<file path="config.mk">
export PLATFORM = ihp-sg13g2
export DESIGN_NAME = alu_arbiter_flat
export DESIGN_NICKNAME = d
export VERILOG_FILES = /design/src/rtl/alu_pkg.sv /design/src/rtl/alu_arbiter_if.sv /design/src/rtl/rr_arbiter2.sv /design/src/rtl/alu_arbiter.sv /design/src/flat_wrapper.sv
export SDC_FILE = /design/constraint.sdc
export NUM_CORES = 1
export LEC_CHECK = 0
export ABC_CLOCK_PERIOD_IN_PS = 1100
export BUFFER_PORTS_ARGS = -buffer_cell sg13g2_buf_2
export CAP_MARGIN = 40
export CORE_MARGIN = 25
export CORE_UTILIZATION = 44
export CTS_BUF_LIST = sg13g2_buf_4
export DETAILED_ROUTE_END_ITERATION = 8
export GPL_TIMING_DRIVEN = 0
export PLACE_DENSITY_LB_ADDON = 0.08
export SLEW_MARGIN = 15
export SYNTH_ARGS = -nofsm -noshare
export SYNTH_HDL_FRONTEND = slang
export SYNTH_SLANG_ARGS = --single-unit
</file>
<file path="constraint.sdc">
create_clock -name CLK -period 1.1 [get_ports CLK]
set_input_delay 0.11 -clock CLK [delete_from_list [all_inputs] [get_ports CLK]]
set_output_delay 0.11 -clock CLK [all_outputs]
set_load 0.02 [all_outputs]
</file>
<file path="src/rtl/alu_pkg.sv">
// Shared definitions for the ALU arbiter slice.
//   - ALU select encodings (3 bits, 101..111 left undefined)
//   - arbiter FSM state encoding
//   - default settle times and counter width
//   - packed operation record carried from a requester to the shared ALU
package alu_pkg;

    typedef enum logic [2:0] {
        SEL_ADD = 3'b000,
        SEL_SUB = 3'b001,
        SEL_AND = 3'b010,
        SEL_OR  = 3'b011,
        SEL_FWD = 3'b100
    } alu_sel_e;

    typedef enum logic [1:0] {
        ST_IDLE = 2'd0,
        ST_EXEC = 2'd1,
        ST_RESP = 2'd2
    } arb_state_e;

    localparam int DEF_SETTLE_ARITH = 2;
    localparam int DEF_SETTLE_LOGIC = 1;
    localparam int CNT_W            = 16;

    typedef struct packed {
        logic [31:0] d1;
        logic [31:0] d2;
        logic [2:0]  sel;
    } alu_op_t;

    // ADD/SUB go through the carry chain and need the longer settle time.
    function automatic logic is_arith(input logic [2:0] sel);
        return (sel == SEL_ADD) || (sel == SEL_SUB);
    endfunction

endpackage

</file>
<file path="src/rtl/alu_arbiter_if.sv">
// Bus bundle between two requesters, the arbiter, the shared ALU and the
// response consumer.
//   slave  : arbiter side (takes requests, drives ALU operands and response)
//   master : environment side (requesters, ALU, response consumer)
interface alu_arbiter_if;

    logic        REQ0_VALID, REQ1_VALID;
    logic        REQ0_READY, REQ1_READY;
    logic [31:0] REQ0_DATA1, REQ0_DATA2, REQ1_DATA1, REQ1_DATA2;
    logic [2:0]  REQ0_SELECT, REQ1_SELECT;
    logic [31:0] ALU_DATA1, ALU_DATA2;
    logic [2:0]  ALU_SELECT;
    logic [31:0] ALU_RESULT;
    logic        RSP_VALID, RSP_READY, RSP_ID;
    logic [31:0] RSP_RESULT;
    logic        BUSY;

    modport slave (
        input  REQ0_VALID, REQ1_VALID,
        input  REQ0_DATA1, REQ0_DATA2, REQ1_DATA1, REQ1_DATA2,
        input  REQ0_SELECT, REQ1_SELECT,
        input  ALU_RESULT, RSP_READY,
        output REQ0_READY, REQ1_READY,
        output ALU_DATA1, ALU_DATA2, ALU_SELECT,
        output RSP_VALID, RSP_ID, RSP_RESULT, BUSY
    );

    modport master (
        output REQ0_VALID, REQ1_VALID,
        output REQ0_DATA1, REQ0_DATA2, REQ1_DATA1, REQ1_DATA2,
        output REQ0_SELECT, REQ1_SELECT,
        output ALU_RESULT, RSP_READY,
        input  REQ0_READY, REQ1_READY,
        input  ALU_DATA1, ALU_DATA2, ALU_SELECT,
        input  RSP_VALID, RSP_ID, RSP_RESULT, BUSY
    );

endinterface

</file>
<file path="src/rtl/rr_arbiter2.sv">
// Two-way round-robin grant, purely combinational.
//   req_i      : request vector, bit n = requester n
//   last_gnt_i : index of the requester granted most recently
//   gnt_o      : one-hot grant (all zero when nothing requests)
module rr_arbiter2 (
    input  logic [1:0] req_i,
    input  logic       last_gnt_i,
    output logic [1:0] gnt_o
);

    always_comb begin
        gnt_o = req_i;
        // Contention: the one not served last time wins.
        if (&req_i) gnt_o = last_gnt_i ? 2'b01 : 2'b10;
    end

endmodule

</file>
<file path="src/rtl/alu_arbiter.sv">
// Arbitrates two requesters onto one shared, multi-cycle ALU.
//   CLK, RESET_N : clock, asynchronous active-low reset
//   bus          : requester handshakes, registered ALU operands/select,
//                  ALU result input, response handshake, BUSY
// IDLE grants one requester (round robin) and latches its operation; EXEC
// waits the settle time of that select; RESP holds the captured result
// until the consumer takes it.
module alu_arbiter
    import alu_pkg::*;
#(
    parameter int SETTLE_ARITH = DEF_SETTLE_ARITH,
    parameter int SETTLE_LOGIC = DEF_SETTLE_LOGIC
) (
    input  logic         CLK,
    input  logic         RESET_N,
    alu_arbiter_if.slave bus
);

    // A zero or negative settle time would never reach the capture count.
    localparam int              SA      = (SETTLE_ARITH < 1) ? 1 : SETTLE_ARITH;
    localparam int              SL      = (SETTLE_LOGIC < 1) ? 1 : SETTLE_LOGIC;
    localparam logic [CNT_W-1:0] N_ARITH = SA[CNT_W-1:0];
    localparam logic [CNT_W-1:0] N_LOGIC = SL[CNT_W-1:0];
    localparam logic [CNT_W-1:0] ONE     = {{(CNT_W-1){1'b0}}, 1'b1};

    arb_state_e       state_q;
    logic [CNT_W-1:0] cnt_q;
    logic             last_q;
    logic             id_q;
    alu_op_t          op_q;
    logic             rsp_valid_q, rsp_id_q;
    logic [31:0]      rsp_result_q;

    logic [1:0]       req, gnt, ready;
    logic             xfer;
    alu_op_t          op_d;
    logic [CNT_W-1:0] settle_d;

    assign req = {bus.REQ1_VALID, bus.REQ0_VALID};

    rr_arbiter2 u_rr (
        .req_i      (req),
        .last_gnt_i (last_q),
        .gnt_o      (gnt)
    );

    // READY is combinational from the registered state; held low while in
    // reset so nothing is offered before the block is running.
    assign ready          = gnt & {2{(state_q == ST_IDLE) && RESET_N}};
    assign xfer           = |ready;
    assign bus.REQ0_READY = ready[0];
    assign bus.REQ1_READY = ready[1];

    always_comb begin
        op_d = ready[1] ? '{d1: bus.REQ1_DATA1, d2: bus.REQ1_DATA2, sel: bus.REQ1_SELECT}
                        : '{d1: bus.REQ0_DATA1, d2: bus.REQ0_DATA2, sel: bus.REQ0_SELECT};
        settle_d = is_arith(op_d.sel) ? N_ARITH : N_LOGIC;
    end

    always_ff @(posedge CLK or negedge RESET_N) begin
        if (!RESET_N) begin
            state_q      <= ST_IDLE;
            cnt_q        <= '0;
            last_q       <= 1'b1;      // requester 0 wins the first contention
            id_q         <= 1'b0;
            op_q         <= '0;
            rsp_valid_q  <= 1'b0;
            rsp_id_q     <= 1'b0;
            rsp_result_q <= '0;
        end else begin
            case (state_q)
                ST_IDLE: begin
                    if (xfer) begin
                        op_q    <= op_d;
                        id_q    <= ready[1];
                        last_q  <= ready[1];
                        cnt_q   <= settle_d;
                        state_q <= ST_EXEC;
                    end
                end
                ST_EXEC: begin
                    cnt_q <= cnt_q - ONE;
                    if (cnt_q == ONE) begin
                        rsp_result_q <= bus.ALU_RESULT;
                        rsp_id_q     <= id_q;
                        rsp_valid_q  <= 1'b1;
                        state_q      <= ST_RESP;
                    end
                end
                ST_RESP: begin
                    // No grant on this edge: IDLE is entered first.
                    if (bus.RSP_READY) begin
                        rsp_valid_q <= 1'b0;
                        state_q     <= ST_IDLE;
                    end
                end
                default: state_q <= ST_IDLE;
            endcase
        end
    end

    assign bus.ALU_DATA1  = op_q.d1;
    assign bus.ALU_DATA2  = op_q.d2;
    assign bus.ALU_SELECT = op_q.sel;
    assign bus.RSP_VALID  = rsp_valid_q;
    assign bus.RSP_ID     = rsp_id_q;
    assign bus.RSP_RESULT = rsp_result_q;
    assign bus.BUSY       = (state_q != ST_IDLE);

endmodule

</file>
<file path="src/flat_wrapper.sv">
// flat-port wrapper written by rule: the top's interface ports become plain ports
module alu_arbiter_flat import alu_pkg::*;
#(
    parameter int SETTLE_ARITH = DEF_SETTLE_ARITH,
    parameter int SETTLE_LOGIC = DEF_SETTLE_LOGIC
)
  (CLK, RESET_N, bus_REQ0_VALID, bus_REQ1_VALID, bus_REQ0_DATA1, bus_REQ0_DATA2, bus_REQ1_DATA1, bus_REQ1_DATA2, bus_REQ0_SELECT, bus_REQ1_SELECT, bus_ALU_RESULT, bus_RSP_READY, bus_REQ0_READY, bus_REQ1_READY, bus_ALU_DATA1, bus_ALU_DATA2, bus_ALU_SELECT, bus_RSP_VALID, bus_RSP_ID, bus_RSP_RESULT, bus_BUSY);
  alu_arbiter_if bus_i ();
  input  logic CLK;
  input  logic RESET_N;
  input wire logic [$bits(bus_i.REQ0_VALID)-1:0] bus_REQ0_VALID;
  input wire logic [$bits(bus_i.REQ1_VALID)-1:0] bus_REQ1_VALID;
  input wire logic [$bits(bus_i.REQ0_DATA1)-1:0] bus_REQ0_DATA1;
  input wire logic [$bits(bus_i.REQ0_DATA2)-1:0] bus_REQ0_DATA2;
  input wire logic [$bits(bus_i.REQ1_DATA1)-1:0] bus_REQ1_DATA1;
  input wire logic [$bits(bus_i.REQ1_DATA2)-1:0] bus_REQ1_DATA2;
  input wire logic [$bits(bus_i.REQ0_SELECT)-1:0] bus_REQ0_SELECT;
  input wire logic [$bits(bus_i.REQ1_SELECT)-1:0] bus_REQ1_SELECT;
  input wire logic [$bits(bus_i.ALU_RESULT)-1:0] bus_ALU_RESULT;
  input wire logic [$bits(bus_i.RSP_READY)-1:0] bus_RSP_READY;
  output wire logic [$bits(bus_i.REQ0_READY)-1:0] bus_REQ0_READY;
  output wire logic [$bits(bus_i.REQ1_READY)-1:0] bus_REQ1_READY;
  output wire logic [$bits(bus_i.ALU_DATA1)-1:0] bus_ALU_DATA1;
  output wire logic [$bits(bus_i.ALU_DATA2)-1:0] bus_ALU_DATA2;
  output wire logic [$bits(bus_i.ALU_SELECT)-1:0] bus_ALU_SELECT;
  output wire logic [$bits(bus_i.RSP_VALID)-1:0] bus_RSP_VALID;
  output wire logic [$bits(bus_i.RSP_ID)-1:0] bus_RSP_ID;
  output wire logic [$bits(bus_i.RSP_RESULT)-1:0] bus_RSP_RESULT;
  output wire logic [$bits(bus_i.BUSY)-1:0] bus_BUSY;
  assign bus_i.REQ0_VALID = bus_REQ0_VALID;
  assign bus_i.REQ1_VALID = bus_REQ1_VALID;
  assign bus_i.REQ0_DATA1 = bus_REQ0_DATA1;
  assign bus_i.REQ0_DATA2 = bus_REQ0_DATA2;
  assign bus_i.REQ1_DATA1 = bus_REQ1_DATA1;
  assign bus_i.REQ1_DATA2 = bus_REQ1_DATA2;
  assign bus_i.REQ0_SELECT = bus_REQ0_SELECT;
  assign bus_i.REQ1_SELECT = bus_REQ1_SELECT;
  assign bus_i.ALU_RESULT = bus_ALU_RESULT;
  assign bus_i.RSP_READY = bus_RSP_READY;
  assign bus_REQ0_READY = bus_i.REQ0_READY;
  assign bus_REQ1_READY = bus_i.REQ1_READY;
  assign bus_ALU_DATA1 = bus_i.ALU_DATA1;
  assign bus_ALU_DATA2 = bus_i.ALU_DATA2;
  assign bus_ALU_SELECT = bus_i.ALU_SELECT;
  assign bus_RSP_VALID = bus_i.RSP_VALID;
  assign bus_RSP_ID = bus_i.RSP_ID;
  assign bus_RSP_RESULT = bus_i.RSP_RESULT;
  assign bus_BUSY = bus_i.BUSY;
  alu_arbiter #(.SETTLE_ARITH(SETTLE_ARITH), .SETTLE_LOGIC(SETTLE_LOGIC)) u_core (.CLK(CLK), .RESET_N(RESET_N), .bus(bus_i));
endmodule
</file>
# Yosys cells after proc, flatten, opt, wreduce, memory -nomap -nowiden
# Index checks and enable logic that the tools add are counted.
# W data, S select, Z words.
totals:
  word_cells: 46
  out_inout_bits: 104
  register_bits: 121
  inputBits: 171
classes:
  bitwise: 1
  n_reduce_logical: 14
  addsub: 1
  n_mux: 13
  n_eq_ne: 7
op_table:
  columns: ["op", "count"]
  rows:
  - ["$mux W67", 1]
  - ["$pmux W16 S2", 1]
  - ["$eq A16 B1 Y1 const B", 1]
  - ["$mux W16", 1]
  - ["$sub A16 B1 Y16 const B", 1]
  - ["$mux W2", 6]
  - ["$reduce_and A2 Y1", 4]
  - ["$pmux W2 S3", 1]
  - ["$reduce_and A3 Y1", 2]
  - ["$reduce_bool A2 Y1", 3]
  - ["$ne A2 B1 Y1 const B", 2]
  - ["$eq A3 B1 Y1 const B", 1]
  - ["$logic_not A3 Y1", 1]
  - ["$and A2 B2 Y2", 1]
  - ["$eq A2 B1 Y1 const B", 1]
  - ["$eq A2 B2 Y1 const B", 1]
  - ["$logic_not A2 Y1", 1]
  - ["$mux W1", 2]
  - ["$ne A2 B2 Y1 const B", 1]
  - ["$pmux W1 S2", 1]
  - ["$reduce_or A2 Y1", 1]
  - ["$logic_and A1 B1 Y1", 1]
  - ["$logic_or A1 B1 Y1", 1]

# Depth between registers and ports, before layout
# Gate-level depths: netlist (run 1).
depth:
  word_depth: 9
  ltp_mapped: 7
  mapped_depth_nobuf: 5

# By module
# From an unflattened synthesis (run 1), not the netlist that was laid out.
hier_totals:
  hier_cells: 464
  area_unflattened_um2: 9963.1
modules_own_cells:
  columns: ["module", "area_per_inst_um2", "cells_each", "n_inst"]
  rows:
  - ["alu_arbiter", 9930.4, 460, 1]
  - ["rr_arbiter2", 32.7, 4, 1]

# Least setup slack after synthesis (run 1)
# Ideal clock, no wire load.
synth_path:
  kind: "register to register"
  start: "register u_core.cnt_q[10]"
  end: "register u_core.rsp_result_q[0], in the netlist u_core.bus.RSP_RESULT[0]"
  required_time_ns: 0.978
  stages_incl_launch_ff: 8
  arrival_ns: 1.059
  path_slack_ns: -0.081
  path_cell_list: "dfrbpq_1 -> or4_1 -> nand3b_1 -> nor2b_2 -> and2_2 -> buf_16 -> buf_16 -> mux2_1"
synth_between:
  elab_chain_len: 2
synth_lines:
  columns: ["item", "line_no", "rtl"]
  rows:
  - ["start: declaration", "alu_arbiter.sv:27", "logic [CNT_W-1:0] cnt_q;"]
  - ["start signal: assignment", "alu_arbiter.sv:77", "cnt_q <= settle_d;"]
  - ["start signal: assignment", "alu_arbiter.sv:82", "cnt_q <= cnt_q - ONE;"]
  - ["$eq A16 B1 Y1", "alu_arbiter.sv:83", "if (cnt_q == ONE) begin"]
  - ["$reduce_and A2 Y1 (no source line)", null, null]
  - ["end signal: assignment", "alu_arbiter.sv:84", "rsp_result_q <= bus.ALU_RESULT;"]
  - ["end: declaration", "alu_arbiter.sv:32", "logic [31:0] rsp_result_q;"]
# Every way passes these cells.
# A chain may end at the register's enable or synchronous reset.

# Worst setup path after layout (run 1)
layout_path:
  start: "register u_core.cnt_q[9]"
  end: "register u_core.rsp_result_q[25], in the netlist u_core.bus.RSP_RESULT[25]"
# The elaborated chain is that of the path after synthesis.

==> results of run 1 <==
[worst max-delay path, delay by kind of cell (launching register included)]
family                 cells  cell delay [ns]
buffers and inverters      3             0.23
muxes                      1             0.15
and+or+nand+nor            4             0.64
DFF                        1             0.19
[registers in the layout, indices dropped and copies added, names as in the netlist]
| name | count |
|---|---|
| u_core.bus.ALU_DATA1 | 32 |
| u_core.bus.ALU_DATA2 | 32 |
| u_core.bus.RSP_RESULT | 32 |
| u_core.cnt_q | 16 |
| u_core.bus.ALU_SELECT | 3 |
| u_core.state_q | 2 |
| u_core.bus.RSP_ID | 1 |
| u_core.bus.RSP_VALID | 1 |
| u_core.id_q | 1 |
| u_core.last_q | 1 |
[cells in the mapped netlist, drive strengths merged]
cell    count
inv        54
nand3b      3
nand2      26
or3         2
xnor2       1
or4         2
or2         6
mux2       37
o21ai      77
a21oi      18
nor4        3
dfrbpq    121
a21o        2
nor2b      19
buf        32
a22oi      51
nand4       1
nand2b      7
nor2       12
nand3       7
nor3        4
and4        2
and2        3
[area by class of cell]
class,count,area [sq um]
plain buffers,29,958.0
clock buffers,49,711.2
clock inverters,7,38.10
fillers,621,3030
inverters,54,295.7
multi-input cells,283,3139
flip-flops and latches,121,5942
repair buffers,539,7122
[worst max-delay path by stage]
| stage | to | slack (ns) | cells after the start |
|---|---|---|---|
| 6_report | u_core.bus.RSP_RESULT[25] | -0.23 | 8 |
| 5_1_grt | u_core.bus.RSP_RESULT[19] | -0.30 | 8 |
| 4_1_cts | bus_REQ1_READY | -0.30 | 9 |
| 3_5_place_dp | u_core.bus.ALU_DATA2[14] | -0.95 | 12 |
| 3_3_place_gp | u_core.bus.ALU_DATA1[3] | -1.42 | 7 |
| 2_1_floorplan | u_core.bus.RSP_RESULT[0] | -0.06 | 7 |
[cell families (layout without fill, tap and decap cells)]
kind of cell | count (synthesis) | after routing | share of synthesized area, %
AOI/OAI and AO/OA | 148 | 148 | 14.85
xor gates and xnor gates | 1 | 1 | 0.1496
buffers and inverters | 86 | 678 | 7.836
DFF | 121 | 121 | 61.10
muxes | 37 | 37 | 6.995
and+or+nand+nor | 97 | 97 | 9.071
[through the flow]
step | setup TNS [ns] | hold slack, ns
floorplan | -1.888 | 0.2056
detailed placement | -74.88 | 0.2763
CTS | -23.68 | 0.01174
global route | -22.72 | 0.005530
finish | -15.85 | 0.03282
global placement | -208.07 | 0.2708
[where the power goes]
part | internal [mW] | switching [mW]
combinational | 3.45 | 3.22
clock | 1.64 | 1.24
sequential | 8.56 | 0.687
[timing repair]
item,CTS,global route
resized for setup,172,63
pin swaps,35,31
endpoints found under the hold margin,99,0
setup buffers,45,22
hold buffers,163,0
endpoints found under the setup margin,119,123
[routing by layer]
layer	track usage (%)	part of all wire, %	wire length (microns)	vias up
Metal5	0	0.0027	1	-
Metal4	0.4843	5.6	2086	2
Metal3	17.64	40	15030	295
Metal2	31.92	54	20040	3001
Metal1	-	-	-	2977
==> flow_metrics.py, run 1 <==
metrics = {
    "run_status": {
        "status": "finished with violations",
        "violations": "max-fanout violations, negative setup slack",
    },
    "flow_run": {
        "drv_cap": 0,
    },
    "grt": {
        "grt_use_total_pct": 12.10,
        "grt_max_degree": 17,
        "grt_pass1_wl_microns": 52340,
        "first_global_vias": 6482,
        "grt_overflow_total": 0,
        "antenna_found_initial": 0,
    },
    "finish": {
        "final_util_pct": 85.73,
        "num-nets-final": 1248,
        "fin_area_sq_um": 18210,
        "drive_above_1_share_pct": 41.59,
        "final_common_cell": "buf_2",
        "synthToLayoutAreaGrowth_pct": 87.62,
        "final_cell_mix": "buf_2, dlygate4sd3_1, dfrbpq_1, o21ai_1, inv_1",
        "diodes": 0,
        "final_cells": 1082,
    },
    "floorplanning": {
        "fp.dieW_microns": 198.5,
        "die_y_microns": 198.5,
        "io_pins": 275,
        "start_util_pct": 45.69,
        "nWellTaps": 0,
        "core-area_sq_um": 21240,
        "num_rows": 38,
        "die_area_sq_um": 39400,
    },
    "pwr": {
        "power_mw": 18.80,
        "leakage_nw": 439.1,
        "peakVddDrop_v": 0.02683,
        "p_per_area_nw_per_um2": 1033,
    },
    "drt": {
        "wirelength_microns": 37160,
        "drt_iter0_drc": 478,
        "vias": 6275,
        "route.detailed.drc": 0,
        "viasPerCell": 5.799,
        "drt_first_pass_iters": 5,
        "ant_nets": 0,
        "wl_per_cell_microns": 34.34,
    },
    "worst_setup_path": {
        "crit_top_cell": "buf_16",
        "required_ns": 1.34,
        "cp_slowest_stage_delay_ns": 0.21,
        "timing.rr.end": "u_core.bus.RSP_RESULT[25]",
        "cp_slowest_cell": "or4_1",
        "crit_path_cell_trace": "or4_1 -> nand3b_1 -> nor2b_2 -> and2_2 -> buf_16 -> buf_16 -> buf_16 -> mux2_1",
        "r2r_cells": 8,
        "cp.arrival_ns": 1.58,
        "regToRegStartpoint": "u_core.cnt_q[9]",
        "start_kind": "flip-flop",
        "critPathCaptureType": "flip-flop",
        "worstPathMaxFanout": 8,
        "r2r_slack_ns": -0.23,
        "cp-startpoint": "u_core.cnt_q[9]",
        "worst-setup-path-type": "reg2reg",
    },
    "timing": {
        "worst_slack_ns": -0.2338,
        "setup_viol": 109,
        "drv_fanout": 1,
        "clock-skew-final_ns": 0.01520,
        "max_freq_mhz": 749.7,
        "report.final.slew_viol_count": 0,
        "relSlewSlack_pct": 89.15,
        "rsz0062_at_grt": "yes",
        "worst_pin_slew_ns": 0.2721,
        "finalCritPeriodShare_pct": 121.3,
        "period_needed_ns": 1.334,
        "final-hold-violation-count": 0,
    },
    "synthesis": {
        "synthDominantCellAreaShare_pct": 61.10,
        "ys_seq_area_share_pct": 61.10,
        "yosysWarnings": 1,
        "synth_cell_types": 32,
        "synth_top_area_cell": "dfrbpq_1",
        "synth_seq_cells": 121,
        "netlist_instances": 490,
        "avgSynthCellArea_sq_um": 19.80,
        "synth_area_sq_um": 9703,
        "syn_nets": 661,
        "synthTopCellsByArea": "dfrbpq_1, o21ai_1, mux2_1, a22oi_1, inv_1",
    },
    "min_path": {
        "holdCritPathClass": "in2reg",
        "min_from": "bus_REQ0_SELECT[2]",
        "whs_path_depth": 3,
        "min_to": "u_core.bus.ALU_SELECT[2]",
    },
    "clocking": {
        "cts_tree": "built",
        "insertion_delay_ns": 0.38,
        "cts_max_level": 5,
        "clockBufferDepth": 3,
        "clock_sinks": 121,
        "path_clk_slew_ns": 0.04,
        "cts-root-buf": "buf_4",
        "numCtsBuffers": 49,
    },
    "placement": {
        "dpl_cell_area_sq_um": 12530,
        "dp.cells": 810,
        "dp_hpwl_microns": 22880,
        "dp_worst_setup_slack_ns": -0.9547,
        "port_buffers": 274,
        "place_congestion": 0.6226,
    },
}
No activity file was read; power rests on OpenSTA's default activity.
==> run 2: changes to the inputs <==
--- a/config.mk
+++ b/config.mk
@@ -5,11 +5,12 @@
 export SDC_FILE = /design/constraint.sdc
 export NUM_CORES = 1
 export LEC_CHECK = 0
+export ABC_AREA = 1
 export ABC_CLOCK_PERIOD_IN_PS = 1100
 export BUFFER_PORTS_ARGS = -buffer_cell sg13g2_buf_2
 export CAP_MARGIN = 40
 export CORE_MARGIN = 25
-export CORE_UTILIZATION = 44
+export CORE_UTILIZATION = 45
 export CTS_BUF_LIST = sg13g2_buf_4
 export DETAILED_ROUTE_END_ITERATION = 8
 export GPL_TIMING_DRIVEN = 0
==> constraint.sdc (replaced) <==
create_clock -name CLK -period 1.1 [get_ports CLK]
set_input_delay 0.11 -clock CLK [delete_from_list [all_inputs] [get_ports CLK]]
set_output_delay 0.11 -clock CLK [all_outputs]
set_load 0.01 [all_outputs]
==> run 2 against run 1 <==
Effect of this change: synthesized cell count up 21%; via count up 16%; count of clock-buffer cells in the layout stayed put; largest cell class unchanged; final cell count is 11% higher; first-iteration DRC count increased by 61%; clock power rose by 3%; the flow still finishes with violations (max-fanout violations, negative setup slack).
==> flow_metrics.py, run 2 <==
metrics = {
    "run_status": {
        "status": "finished with violations",
        "violations": "max-fanout violations, negative setup slack",
    },
    "worst_setup_path": {
        "cp.arrival_ns": 1.55,
        "critPathCaptureType": "flip-flop",
        "worst-setup-path-type": "reg2reg",
        "regToRegStartpoint": "u_core.state_q[1]",
        "worstPathMaxFanout": 8,
        "cp-startpoint": "u_core.state_q[1]",
        "r2r_cells": 11,
        "timing.rr.end": "u_core.bus.ALU_DATA1[18]",
        "start_kind": "flip-flop",
        "required_ns": 1.35,
        "crit_path_end": "u_core.bus.ALU_DATA1[18]",
        "r2r_slack_ns": -0.20,
    },
    "timing": {
        "relSlewSlack_pct": 89.33,
        "worst_slack_ns": -0.2043,
        "setup_viol": 111,
        "clock-skew-final_ns": 0.01265,
        "drv_fanout": 1,
        "worst_pin_slew_ns": 0.2675,
        "finalSetupTns_ns": -12.26,
        "report.final.slew_viol_count": 0,
        "finalCritPeriodShare_pct": 118.6,
        "holdWs_ns": 0.07578,
        "period_needed_ns": 1.304,
        "max_freq_mhz": 766.7,
        "final-hold-violation-count": 0,
        "rsz0062_at_grt": "yes",
    },
    "synthesis": {
        "netlist_instances": 592,
        "ys_seq_area_share_pct": 57.99,
        "synthDominantCellAreaShare_pct": 57.99,
        "synth_cell_types": 29,
        "synth_area_sq_um": 10220,
        "yosys_most_used_dff": "dfrbpq_1",
        "synth_most_common_cell": "dfrbpq_1",
        "synth_top_area_cell": "dfrbpq_1",
        "synthTopCellsByArea": "dfrbpq_1, o21ai_1, nor2_1, a22oi_1, nor2_2",
        "syn_nets": 763,
        "yosysWarnings": 1,
        "netlist_top_cells_count": "dfrbpq_1, nor2_1, o21ai_1",
        "synth_seq_cells": 121,
        "avgSynthCellArea_sq_um": 17.27,
    },
    "floorplanning": {
        "die_area_sq_um": 40290,
        "io_pins": 275,
        "num_rows": 39,
        "core-area_sq_um": 22150,
        "start_util_pct": 46.16,
        "die_y_microns": 200.7,
        "fp.dieW_microns": 200.7,
        "nWellTaps": 0,
    },
    "clocking": {
        "clock_sinks": 121,
        "clockBufferDepth": 3,
        "cts-root-buf": "buf_4",
        "cts_max_level": 5,
        "insertion_delay_ns": 0.39,
        "path_clk_slew_ns": 0.04,
        "cts_tree": "built",
        "numCtsBuffers": 49,
    },
    "finish": {
        "final_common_cell": "buf_2",
        "nFillCells": 652,
        "final_util_pct": 83.62,
        "multiInputGateArea_sq_um": 3484,
        "final_cell_mix": "buf_2, dlygate4sd3_1, dfrbpq_1, nor2_1, o21ai_1",
        "num-nets-final": 1366,
        "drive_above_1_share_pct": 42.75,
        "final_cells": 1200,
        "synthToLayoutAreaGrowth_pct": 81.15,
        "seq_area_sq_um": 5939,
        "diodes": 0,
    },
    "grt": {
        "grt_overflow_total": 0,
        "first_global_vias": 7119,
        "grt_use_total_pct": 12.64,
        "grt_max_degree": 17,
        "grt_pass1_wl_microns": 55780,
        "antenna_found_initial": 0,
    },
    "pwr": {
        "p_per_area_nw_per_um2": 1043,
        "peakVddDrop_v": 0.008039,
        "leakage_nw": 477.1,
    },
    "drt": {
        "wl_per_cell_microns": 35.05,
        "ant_nets": 0,
        "viasPerCell": 6.047,
        "drt_iter0_drc": 770,
        "route.detailed.drc": 0,
        "vias": 7256,
        "drt_first_pass_iters": 4,
        "wirelength_microns": 42060,
    },
    "placement": {
        "dp_worst_setup_slack_ns": -1.167,
        "place_congestion": 0.6122,
        "dp.cells": 918,
        "port_buffers": 274,
        "dp_hpwl_microns": 24410,
    },
    "min_path": {
        "whs_path_depth": 4,
        "holdCritPathClass": "in2reg",
    },
    "flow_run": {
        "drv_cap": 0,
    },
}
run 2: cell types whose count changed after synthesis, sizes merged, moves of 2 or more:
| cell | change |
|---|---|
| nor2 | +123 |
| or2 | -6 |
| and2 | -3 |
| nor3 | -2 |
| mux2 | -37 |
| and4 | -2 |
| nand2 | +21 |
| or3 | -2 |
| inv | +17 |
| a21oi | +14 |
| or4 | -2 |
| nor4 | -3 |
| nor2b | -17 |
| a22oi | -3 |
run 2: kinds of logic after synthesis:
logic type | share of synthesized area, %
simple gates | 17.13
flops | 57.99
xor+xnor | 0.2840
buf+inv | 9.407
compound gates | 15.19
run 2: what timing repair did:
| action | in CTS | in global routing |
|---|---|---|
| gates resized for setup | 168 | 58 |
| endpoints found under the hold margin | 99 | 0 |
| hold buffers | 163 | 0 |
| setup buffers | 47 | 33 |
| endpoints found under the setup margin | 122 | 117 |
| pin swaps | 27 | 33 |
run 2: cell type report:
type	count	area share, %
Multi-Input combinational cell	367	18.81
Inverter	71	2.400
Buffer	30	4.545
Sequential cell	121	32.06
Clock buffer	49	3.840
Timing Repair Buffer	555	38.14
Clock inverter	7	0.2057
run 2: worst min-delay path by stage:
stage	startpoint	end	slack (ns)
after floorplan	RESET_N	u_core.bus.ALU_DATA1[0]	0.21
after global placement	u_core.cnt_q[14]	u_core.cnt_q[14]	0.28
after detailed placement	u_core.bus.ALU_DATA2[29]	u_core.bus.ALU_DATA2[29]	0.28
after CTS	bus_REQ1_SELECT[1]	u_core.bus.ALU_SELECT[1]	0.04
after global routing	bus_REQ1_VALID	u_core.last_q	0.05
final	bus_REQ1_SELECT[1]	u_core.bus.ALU_SELECT[1]	0.08
run 2: power breakdown:
| group | switching (mW) | internal, mW | total (mW) |
|---|---|---|---|
| clock | 1.32 | 1.64 | 2.96 |
| combinational | 3.32 | 3.33 | 6.66 |
| sequential | 0.861 | 8.85 | 9.71 |
| total | 5.50 | 13.8 | 19.3 |
run 2: through the flow:
stage / power [mW] / area, sq um
floorplan: 11.87 / 10220
global route: 20.13 / 18520
finish: 19.32 / 18520
global placement: 14.20 / 12710
detailed placement: 14.44 / 13090
CTS: 18.43 / 18080
run 2: critical path, cell delays in order, from the launching register on:
cell      delay, ns
dfrbpq_2       0.20
nor3_2         0.13
buf_1          0.11
nand2_2        0.09
buf_1          0.09
nand2_2        0.04
buf_8          0.08
buf_1          0.09
buf_8          0.09
buf_8          0.07
buf_8          0.08
o21ai_1        0.10
run 2: layer usage:
metal	vias to the layer above	routed length, microns	global-route usage (%)
Metal1	3255	-	-
Metal2	3493	21070	31.72
Metal3	498	16820	18.59
Metal4	10	4130	1.912
Metal5	-	36	0
